[src/rtl/alu_arbiter_if.sv]
// Requester handshakes (two ports) plus the ALU-side bus for alu_arbiter.
// slave is the arbiter's view; master is the view of the requesters and the ALU together.
interface alu_arbiter_if #(
  parameter int WIDTH = 32
);
  logic             req0Valid;
  logic             req0Ready;
  logic [3:0]       req0Op;
  logic [WIDTH-1:0] req0A;
  logic [WIDTH-1:0] req0B;
  logic             rsp0Valid;
  logic             rsp0Ready;
  logic [WIDTH-1:0] rsp0Result;
  logic             rsp0Zero;
  logic             rsp0Err;

  logic             req1Valid;
  logic             req1Ready;
  logic [3:0]       req1Op;
  logic [WIDTH-1:0] req1A;
  logic [WIDTH-1:0] req1B;
  logic             rsp1Valid;
  logic             rsp1Ready;
  logic [WIDTH-1:0] rsp1Result;
  logic             rsp1Zero;
  logic             rsp1Err;

  logic [WIDTH-1:0] aluInput1;
  logic [WIDTH-1:0] aluInput2;
  logic [3:0]       aluControl;
  logic [WIDTH-1:0] aluResult;
  logic             aluZero;

  modport slave (
    input  req0Valid, req0Op, req0A, req0B, rsp0Ready,
    input  req1Valid, req1Op, req1A, req1B, rsp1Ready,
    input  aluResult, aluZero,
    output req0Ready, rsp0Valid, rsp0Result, rsp0Zero, rsp0Err,
    output req1Ready, rsp1Valid, rsp1Result, rsp1Zero, rsp1Err,
    output aluInput1, aluInput2, aluControl
  );

  modport master (
    output req0Valid, req0Op, req0A, req0B, rsp0Ready,
    output req1Valid, req1Op, req1A, req1B, rsp1Ready,
    output aluResult, aluZero,
    input  req0Ready, rsp0Valid, rsp0Result, rsp0Zero, rsp0Err,
    input  req1Ready, rsp1Valid, rsp1Result, rsp1Zero, rsp1Err,
    input  aluInput1, aluInput2, aluControl
  );
endinterface

[src/rtl/alu_arbiter.sv]
// Round-robin sharing of one multi-cycle ALU between two requesters; one transaction in flight,
// IDLE accept -> EXEC for ALU_LATENCY cycles -> RESP until the owner consumes the response.
module alu_arbiter #(
  parameter int WIDTH       = 32,
  parameter int ALU_LATENCY = 1
) (
  input  logic         clock,
  input  logic         resetN,
  alu_arbiter_if.slave bus
);

  typedef enum logic [1:0] {
    IDLE = 2'd0,
    EXEC = 2'd1,
    RESP = 2'd2
  } stateT;

  stateT            state;
  stateT            stateNext;

  logic             armed;
  logic             prioPtr;
  logic             owner;
  logic [3:0]       latCnt;
  logic [3:0]       opReg;
  logic [WIDTH-1:0] aReg;
  logic [WIDTH-1:0] bReg;
  logic [WIDTH-1:0] resultReg;
  logic             zeroReg;
  logic             errReg;

  logic             grant0;
  logic             grant1;
  logic             accept;
  logic             winLegal;
  logic             lastExec;
  logic             ownerReady;
  logic [3:0]       winOp;
  logic [WIDTH-1:0] winA;
  logic [WIDTH-1:0] winB;

  function automatic logic isLegal(input logic [3:0] op);
    case (op)
      4'b0010, 4'b0110, 4'b0001, 4'b0000, 4'b0100: isLegal = 1'b1;
      default:                                      isLegal = 1'b0;
    endcase
  endfunction

  // armed keeps both readies low until the first edge after reset release.
  always_comb begin
    // NOTE: every signal gets a default before the branches, so no path leaves it unassigned and no latch is inferred.
    grant0 = 1'b0;
    grant1 = 1'b0;
    if (state == IDLE && armed) begin
      if (bus.req0Valid && (!bus.req1Valid || !prioPtr)) begin
        grant0 = 1'b1;
      end else if (bus.req1Valid) begin
        grant1 = 1'b1;
      end
    end
  end

  assign accept     = grant0 | grant1;
  assign winOp      = grant1 ? bus.req1Op : bus.req0Op;
  assign winA       = grant1 ? bus.req1A  : bus.req0A;
  assign winB       = grant1 ? bus.req1B  : bus.req0B;
  assign winLegal   = isLegal(winOp);
  assign lastExec   = (latCnt == 4'(ALU_LATENCY - 1));
  assign ownerReady = owner ? bus.rsp1Ready : bus.rsp0Ready;

  always_ff @(posedge clock or negedge resetN) begin
    if (!resetN) begin
      state <= IDLE;
    end else begin
      state <= stateNext;
    end
  end

  always_comb begin
    stateNext = state;
    case (state)
      IDLE: begin
        if (accept) begin
          stateNext = winLegal ? EXEC : RESP;
        end
      end
      EXEC: begin
        if (lastExec) begin
          stateNext = RESP;
        end
      end
      RESP: begin
        if (ownerReady) begin
          stateNext = IDLE;
        end
      end
      default: stateNext = IDLE;
    endcase
  end

  // Illegal opcodes never reach opReg, so the ALU keeps seeing its last legal command.
  always_ff @(posedge clock or negedge resetN) begin
    // NOTE: datapath registers are reset too, because every output must read 0 while reset is held.
    if (!resetN) begin
      armed     <= 1'b0;
      prioPtr   <= 1'b0;
      owner     <= 1'b0;
      latCnt    <= '0;
      opReg     <= '0;
      aReg      <= '0;
      bReg      <= '0;
      resultReg <= '0;
      zeroReg   <= 1'b0;
      errReg    <= 1'b0;
    end else begin
      // NOTE: non-blocking assignments so every register samples pre-edge values regardless of statement order.
      armed <= 1'b1;
      if (accept) begin
        owner   <= grant1;
        prioPtr <= ~grant1;
        if (winLegal) begin
          opReg  <= winOp;
          aReg   <= winA;
          bReg   <= winB;
          errReg <= 1'b0;
        end else begin
          resultReg <= '0;
          zeroReg   <= 1'b0;
          errReg    <= 1'b1;
        end
      end
      if (state == EXEC) begin
        if (lastExec) begin
          latCnt    <= '0;
          resultReg <= bus.aluResult;
          zeroReg   <= bus.aluZero;
        end else begin
          latCnt <= latCnt + 4'd1;
        end
      end
    end
  end

  assign bus.req0Ready  = grant0;
  assign bus.req1Ready  = grant1;
  assign bus.rsp0Valid  = (state == RESP) && !owner;
  assign bus.rsp1Valid  = (state == RESP) &&  owner;
  assign bus.rsp0Result = resultReg;
  assign bus.rsp1Result = resultReg;
  assign bus.rsp0Zero   = zeroReg;
  assign bus.rsp1Zero   = zeroReg;
  assign bus.rsp0Err    = errReg;
  assign bus.rsp1Err    = errReg;
  assign bus.aluInput1  = aReg;
  assign bus.aluInput2  = bReg;
  assign bus.aluControl = opReg;

endmodule

[src/flat_wrapper.sv]
// flat-port wrapper written by rule: the top's interface ports become plain ports
module alu_arbiter_flat 
#(
  parameter int WIDTH       = 32,
  parameter int ALU_LATENCY = 1
)
  (clock, resetN, bus_req0Valid, bus_req0Op, bus_req0A, bus_req0B, bus_rsp0Ready, bus_req1Valid, bus_req1Op, bus_req1A, bus_req1B, bus_rsp1Ready, bus_aluResult, bus_aluZero, bus_req0Ready, bus_rsp0Valid, bus_rsp0Result, bus_rsp0Zero, bus_rsp0Err, bus_req1Ready, bus_rsp1Valid, bus_rsp1Result, bus_rsp1Zero, bus_rsp1Err, bus_aluInput1, bus_aluInput2, bus_aluControl);
  alu_arbiter_if #(.WIDTH(WIDTH)) bus_i ();
  input  logic clock;
  input  logic resetN;
  input wire logic [$bits(bus_i.req0Valid)-1:0] bus_req0Valid;
  input wire logic [$bits(bus_i.req0Op)-1:0] bus_req0Op;
  input wire logic [$bits(bus_i.req0A)-1:0] bus_req0A;
  input wire logic [$bits(bus_i.req0B)-1:0] bus_req0B;
  input wire logic [$bits(bus_i.rsp0Ready)-1:0] bus_rsp0Ready;
  input wire logic [$bits(bus_i.req1Valid)-1:0] bus_req1Valid;
  input wire logic [$bits(bus_i.req1Op)-1:0] bus_req1Op;
  input wire logic [$bits(bus_i.req1A)-1:0] bus_req1A;
  input wire logic [$bits(bus_i.req1B)-1:0] bus_req1B;
  input wire logic [$bits(bus_i.rsp1Ready)-1:0] bus_rsp1Ready;
  input wire logic [$bits(bus_i.aluResult)-1:0] bus_aluResult;
  input wire logic [$bits(bus_i.aluZero)-1:0] bus_aluZero;
  output wire logic [$bits(bus_i.req0Ready)-1:0] bus_req0Ready;
  output wire logic [$bits(bus_i.rsp0Valid)-1:0] bus_rsp0Valid;
  output wire logic [$bits(bus_i.rsp0Result)-1:0] bus_rsp0Result;
  output wire logic [$bits(bus_i.rsp0Zero)-1:0] bus_rsp0Zero;
  output wire logic [$bits(bus_i.rsp0Err)-1:0] bus_rsp0Err;
  output wire logic [$bits(bus_i.req1Ready)-1:0] bus_req1Ready;
  output wire logic [$bits(bus_i.rsp1Valid)-1:0] bus_rsp1Valid;
  output wire logic [$bits(bus_i.rsp1Result)-1:0] bus_rsp1Result;
  output wire logic [$bits(bus_i.rsp1Zero)-1:0] bus_rsp1Zero;
  output wire logic [$bits(bus_i.rsp1Err)-1:0] bus_rsp1Err;
  output wire logic [$bits(bus_i.aluInput1)-1:0] bus_aluInput1;
  output wire logic [$bits(bus_i.aluInput2)-1:0] bus_aluInput2;
  output wire logic [$bits(bus_i.aluControl)-1:0] bus_aluControl;
  assign bus_i.req0Valid = bus_req0Valid;
  assign bus_i.req0Op = bus_req0Op;
  assign bus_i.req0A = bus_req0A;
  assign bus_i.req0B = bus_req0B;
  assign bus_i.rsp0Ready = bus_rsp0Ready;
  assign bus_i.req1Valid = bus_req1Valid;
  assign bus_i.req1Op = bus_req1Op;
  assign bus_i.req1A = bus_req1A;
  assign bus_i.req1B = bus_req1B;
  assign bus_i.rsp1Ready = bus_rsp1Ready;
  assign bus_i.aluResult = bus_aluResult;
  assign bus_i.aluZero = bus_aluZero;
  assign bus_req0Ready = bus_i.req0Ready;
  assign bus_rsp0Valid = bus_i.rsp0Valid;
  assign bus_rsp0Result = bus_i.rsp0Result;
  assign bus_rsp0Zero = bus_i.rsp0Zero;
  assign bus_rsp0Err = bus_i.rsp0Err;
  assign bus_req1Ready = bus_i.req1Ready;
  assign bus_rsp1Valid = bus_i.rsp1Valid;
  assign bus_rsp1Result = bus_i.rsp1Result;
  assign bus_rsp1Zero = bus_i.rsp1Zero;
  assign bus_rsp1Err = bus_i.rsp1Err;
  assign bus_aluInput1 = bus_i.aluInput1;
  assign bus_aluInput2 = bus_i.aluInput2;
  assign bus_aluControl = bus_i.aluControl;
  alu_arbiter #(.WIDTH(WIDTH), .ALU_LATENCY(ALU_LATENCY)) u_core (.clock(clock), .resetN(resetN), .bus(bus_i));
endmodule
[config.mk]
export PLATFORM = ihp-sg13g2
export DESIGN_NAME = alu_arbiter_flat
export DESIGN_NICKNAME = d
export VERILOG_FILES = /design/src/rtl/alu_arbiter_if.sv /design/src/rtl/alu_arbiter.sv /design/src/flat_wrapper.sv
export SDC_FILE = /design/constraint.sdc
export NUM_CORES = 1
export LEC_CHECK = 0
export ABC_AREA = 1
export BUFFER_PORTS_ARGS = -buffer_cell sg13g2_buf_2
export CORE_UTILIZATION = 48
export DETAILED_ROUTE_END_ITERATION = 7
export PLACE_DENSITY = 0.8
export SKIP_LAST_GASP = 1
export SLEW_MARGIN = 20
export SYNTH_ARGS = -nofsm -noshare
export SYNTH_HDL_FRONTEND = slang
export SYNTH_SLANG_ARGS = --single-unit
[constraint.sdc]
create_clock -name clock -period 1.95 [get_ports clock]
set_clock_uncertainty 0.05 [all_clocks]
set_input_delay 0.195 -clock clock [delete_from_list [all_inputs] [get_ports clock]]
set_output_delay 0.195 -clock clock [all_outputs]
set_load 0.05 [all_outputs]
# [Yosys cells after proc, flatten, opt, wreduce, memory -nomap -nowiden]
# Index checks and enable logic that the tools add are counted.
[totals] ff_bits=111 input_bits=175 out_inout_bits=140 elab_cells=62
[op_classes] add_sub_neg=1 eq_ne=9 mux=25 bitwise=2 n_reduce_logical=14
[op_table] op="32-bit 2-to-1 mux" count=6
[op_table] op="1-bit 2-to-1 mux" count=12
[op_table] op="4-bit by 3-bit equality test with 1-bit output (second input constant)" count=2
[op_table] op="4-bit logical NOT" count=2
[op_table] op="2-bit 2-to-1 mux" count=4
[op_table] op="4-bit 2-to-1 mux" count=2
[op_table] op="2-bit by 1-bit inequality test with 1-bit output (second input constant)" count=3
[op_table] op="2-bit case mux with 3 select lines" count=1
[op_table] op="5-bit OR reduction" count=1
[op_table] op="4-bit by 1-bit adder with 4-bit output (second input constant)" count=1
[op_table] op="4-bit by 1-bit equality test with 1-bit output (second input constant)" count=1
[op_table] op="4-bit by 2-bit equality test with 1-bit output (second input constant)" count=1
[op_table] op="1-bit logical AND" count=4
[op_table] op="1-bit logical NOT" count=3
[op_table] op="3-bit AND reduction" count=1
[op_table] op="2-bit by 1-bit equality test with 1-bit output (second input constant)" count=1
[op_table] op="2-bit equality test (second input constant)" count=1
[op_table] op="2-bit logical NOT" count=1
[op_table] op="2-bit AND reduction" count=1
[op_table] op="1-bit logical OR" count=1
[op_table] op="1-bit inverter" count=1
[op_table] op="1-bit OR" count=1

# [Longest topological paths before layout]
[depth] ltp_word=13 ltp_mapped=15 depth_no_buf=11

# [Worst setup path before layout]
# Ideal clock, no wire load.
[synth_timing] path_kind="register to register" from="reg u_core.state[1]" to="reg u_core.state[1]" setup_time_ps=116 arrival_ps=1266 required_time_ps=1784 setup_slack_ps=518 stages_incl_launch_ff=7 path_buffers=0 path_cell_list="dfrbpq_1 > inv_1 > nor3_1 > a22oi_1 > and3_1 > a21oi_1 > and2_1"
[synth_between] elab_chain_cells=10 elab_cells_between_ends=22 classes_between="eq/ne (9); mux (7); bitwise (1); reduce/logical (5)"
[synth_lines] item="start: declaration" line="alu_arbiter.sv:18" rtl="stateT state;"
[synth_lines] item="start signal: assignment" line="alu_arbiter.sv:75" rtl="state <= stateNext;"
[synth_lines] item="2-bit logical NOT" line="alu_arbiter.sv:54, alu_arbiter.sv:81"
[synth_lines] item="1-bit logical AND" line="alu_arbiter.sv:54" rtl="if (state == IDLE && armed) begin"
[synth_lines] item="1-bit 2-to-1 mux" line="alu_arbiter.sv:54"
[synth_lines] item="4-bit 2-to-1 mux" line="alu_arbiter.sv:64" rtl="assign winOp = grant1 ? bus.req1Op : bus.req0Op;"
[synth_lines] item="4-bit by 2-bit equality test with 1-bit output, or another cell as far along" line="alu_arbiter.sv:43" rtl="case (op)"
[synth_lines] item="5-bit OR reduction" line="alu_arbiter.sv:43"
[synth_lines] item="1-bit 2-to-1 mux" line="alu_arbiter.sv:43"
[synth_lines] item="2-bit 2-to-1 mux" line="alu_arbiter.sv:84" rtl="stateNext = winLegal ? EXEC : RESP;"
[synth_lines] item="2-bit 2-to-1 mux" line="alu_arbiter.sv:83" rtl="if (accept) begin"
[synth_lines] item="2-bit case mux with 3 select lines" line="alu_arbiter.sv:81" rtl="case (state)"
# Several ways; a longest one is shown, not always the timed one. The select of a mux whose other input is x is not followed.
# A chain may end at the register's enable or synchronous reset.

# [Final worst setup path]
[layout_timing] from="reg u_core.state[0]" to="reg u_core.aReg[4] (netlist: u_core.bus.aluInput1[4])"
[layout_between] elab_chain_cells=8 elab_cells_between_ends=15 classes_between="eq/ne (4); mux (5); bitwise (1); reduce/logical (5)"
[layout_lines] item="2-bit logical NOT *" line="alu_arbiter.sv:54"
[layout_lines] item="1-bit logical AND *" line="alu_arbiter.sv:54"
[layout_lines] item="1-bit 2-to-1 mux" line="alu_arbiter.sv:54"
[layout_lines] item="4-bit 2-to-1 mux" line="alu_arbiter.sv:64"
[layout_lines] item="4-bit by 2-bit equality test with 1-bit output, or another cell as far along" line="alu_arbiter.sv:43"
[layout_lines] item="5-bit OR reduction" line="alu_arbiter.sv:43"
[layout_lines] item="1-bit 2-to-1 mux" line="alu_arbiter.sv:43"
[layout_lines] item="2-bit AND reduction (no source line)"
[layout_lines] item="end signal: assignment" line="alu_arbiter.sv:123" rtl="aReg <= winA;"
[layout_lines] item="end: declaration" line="alu_arbiter.sv:26" rtl="logic [WIDTH-1:0] aReg;"
# Every way passes the cells marked *; elsewhere a longest branch is shown, timed or not.

==> qor.csv <==
metric;value;unit
antenna_found_initial;0;
cts_sinks;111;
clockBufferDepth;2;
antennaDiodeCount;0;
synth_compound_gate_area_share;0.00815;
vias;5367;
area_growth;34.5;%
synth_xor_area_frac;0.00272;
die_area;33900;um2
cts_buffers;17;
layout_common_cells;buf_2 (321), nand2_1 (243), dfrbpq_1 (111);
regArea;5440;um2
grt_max_degree;17;
wl_metal3;13200;um
slew_violations;0;
power.density;783;nW/um2
cp_max_fo;8;
fp.dieH;184;um
first_pass_iters;5;
port_buffers;314;
fill_cells;1124;
cp_data_arrival_time;1.93;ns
pwr-share-comb;0.405;
failed_checks;fanout limit;
grt_usage;0.103;
outcome;finished, violations left;
rsz0062_at_grt;false;
grt_pass1_wl;39600;um
synthMuxAreaShare;0.109;
drt_iter0_markers;216;
period_share;0.925;
viasPerCell;5.28;
switching_power;4.19;mW
drc;0;
swShare;0.373;
p_seq_frac;0.432;
leakagePower;574;nW
tightest_slew;0.270;ns
wl_per_cell;26.2;um
placed_cells;990;
setup_viol;0;
ys_warn_count;1;
synth_seq_area_share;0.509;
clk_latency;0.30;ns
stdcell_count;1017;
syn_inst;659;
pin_count;315;
drv_fanout;1;
initial_utilization;0.487;
syn_area;10700;um2
critPathRequiredTime;2.07;ns
worst_setup_path_end_kind;flop;
cap_violations;0;
layout_commonest_cell;buf_2;
start_kind;flop;
intPower;7.06;mW
row_count;39;
wl_metal4;496;um
ys_ff_latch;111;
root_buffer;buf_8;
grt_remaining_overflow;0;
power_frac_clock;0.163;
synthSimpleGateAreaFrac;0.288;
syn-num-nets;834;
routedLengthmetal2;12900;um
tap_cells;0;
final_nets;1193;
multiInputGateArea;4360;um2
avgSynthCellArea;16.2;um2
cts_max_level;4;
ys_types;26;
layout-drive-gt1-share;0.339;
grt_pass1_vias;5712;
finalHoldViolations;0;
routed_wirelength;26600;um
hpwl;22500;um
finalPower;11.2;mW
clk_pin_slew;0.03;ns
ir_drop;0.0126;V
tns;0;ns
hold_class;in -> reg;
cts_tree;built;
die_w;184;um
synth_comb_area_leader;simple AND/OR/NAND/NOR gates;
slew_headroom;0.892;
gp_congestion;0.621;
worstSetupPathType;reg -> reg;
core;21900;um2
drtAntennaViolNets;0;
fmax;555;MHz
final.min_clock_period;1.80;ns
cell usage after synthesis:
| library cell | count | area (um2) |
|---|---|---|
| and3_1 | 1 | 12.7 |
| nor2b_1 | 34 | 308 |
| nand2_1 | 243 | 1760 |
| nor3_1 | 4 | 36.3 |
| buf_4 | 10 | 145 |
| xor2_1 | 1 | 14.5 |
| nor2b_2 | 1 | 12.7 |
| buf_2 | 12 | 109 |
| nor2_2 | 1 | 10.9 |
| mux2_1 | 64 | 1160 |
| tiehi | 1 | 7.26 |
| nand4_1 | 67 | 729 |
| dfrbpq_1 | 111 | 5440 |
| and2_1 | 2 | 18.1 |
| buf_1 | 57 | 414 |
| nand2b_1 | 5 | 45.4 |
| nand2_2 | 4 | 43.5 |
| o21ai_1 | 3 | 27.2 |
| xnor2_1 | 1 | 14.5 |
| nand3_1 | 7 | 63.5 |
| buf_8 | 6 | 142 |
| nor2_1 | 4 | 29.0 |
| a21oi_1 | 4 | 36.3 |
| a21o_1 | 1 | 12.7 |
| a22oi_1 | 1 | 10.8 |
| inv_1 | 14 | 76.2 |
layer usage:
layer	track usage	part of all wire
Metal4	0.000795	0.019
Metal3	0.184	0.49
Metal5	0	0.00056
Metal2	0.230	0.49
power by group through the flow:
stage                     clock [mW]  combinational [mW]  sequential (mW)
after floorplan                    0                1.68             6.36
after global placement             0                4.50             4.86
after detailed placement           0                4.56             4.88
after CTS                       1.87                4.56             4.86
after global routing            1.95                4.82             4.95
final                           1.84                4.56             4.85
sequential cells by signal, summed over array words and instances (netlist names), 2 cells and up:
signal / cells
u_core.bus.aluControl: 4
u_core.bus.aluInput1: 32
u_core.bus.aluInput2: 32
u_core.bus.rsp0Result: 32
u_core.latCnt: 4
u_core.state: 2
repair_timing:
action                                  in CTS  in global routing
endpoints found under the setup margin       0                 42
setup buffers                                0                  2
resized for setup                            0                  5
hold buffers                                 1                  6
endpoints found under the hold margin        1                  6
metrics by stage:
step	area [um2]	worst slack [ns]	hold slack [ns]	util
after detailed placement	13500	0.112	0.227	0.614
final	14400	0.147	0.0159	0.655
after global placement	13500	0.172	0.221	0.614
after CTS	14200	0.108	0.00173	0.649
after floorplan	10700	0.518	0.212	-
after global routing	14400	0.00369	0.00131	0.655
final timing paths:
path                       cells past startpoint                                   end  slack, ns                    startpoint
setup / recovery                               9   u_core.bus.aluInput1[4]$_DFFE_PN0P_       0.15   u_core.state[0]$_DFFE_PN0P_
hold / removal                                 3   u_core.bus.rsp0Result[19]$_DFF_PN0_       0.02             bus_aluResult[19]
setup reg to reg                               9   u_core.bus.aluInput1[4]$_DFFE_PN0P_       0.15   u_core.state[0]$_DFFE_PN0P_
hold reg to reg                                2          u_core.latCnt[2]$_DFFE_PN0P_       0.23  u_core.latCnt[2]$_DFFE_PN0P_
max in group asynchronous                      3   u_core.bus.rsp0Result[11]$_DFF_PN0_       1.22                        resetN
min in group asynchronous                      1  u_core.bus.aluControl[0]$_DFFE_PN0P_       0.09                        resetN
cells by family after synthesis:
kind of cell	count (synthesis)
simple gates	373
flops	111
buf+inv	99
mux	64
compound gates	9
xor+xnor	2
other cells	1
final cells by class:
cell class,instances,share of cell area
Timing Repair Buffer,425,0.260
Sequential cell,111,0.379
Multi-Input combinational cell,448,0.303
Tie cell,1,0.000505
Inverter,14,0.00531
Clock buffer,17,0.0522
Clock inverter,1,0.000379
critical path: stages (launching register included):
cell and delay [ns]:
dfrbpq_1 0.21, nor2_2 0.09, nand3_1 0.16, nor2b_2 0.17, buf_1 0.22, buf_1 0.22
buf_1 0.25, mux2_1 0.16, nand4_1 0.10, nand2_1 0.06
Power figures use the tool's default switching activity.
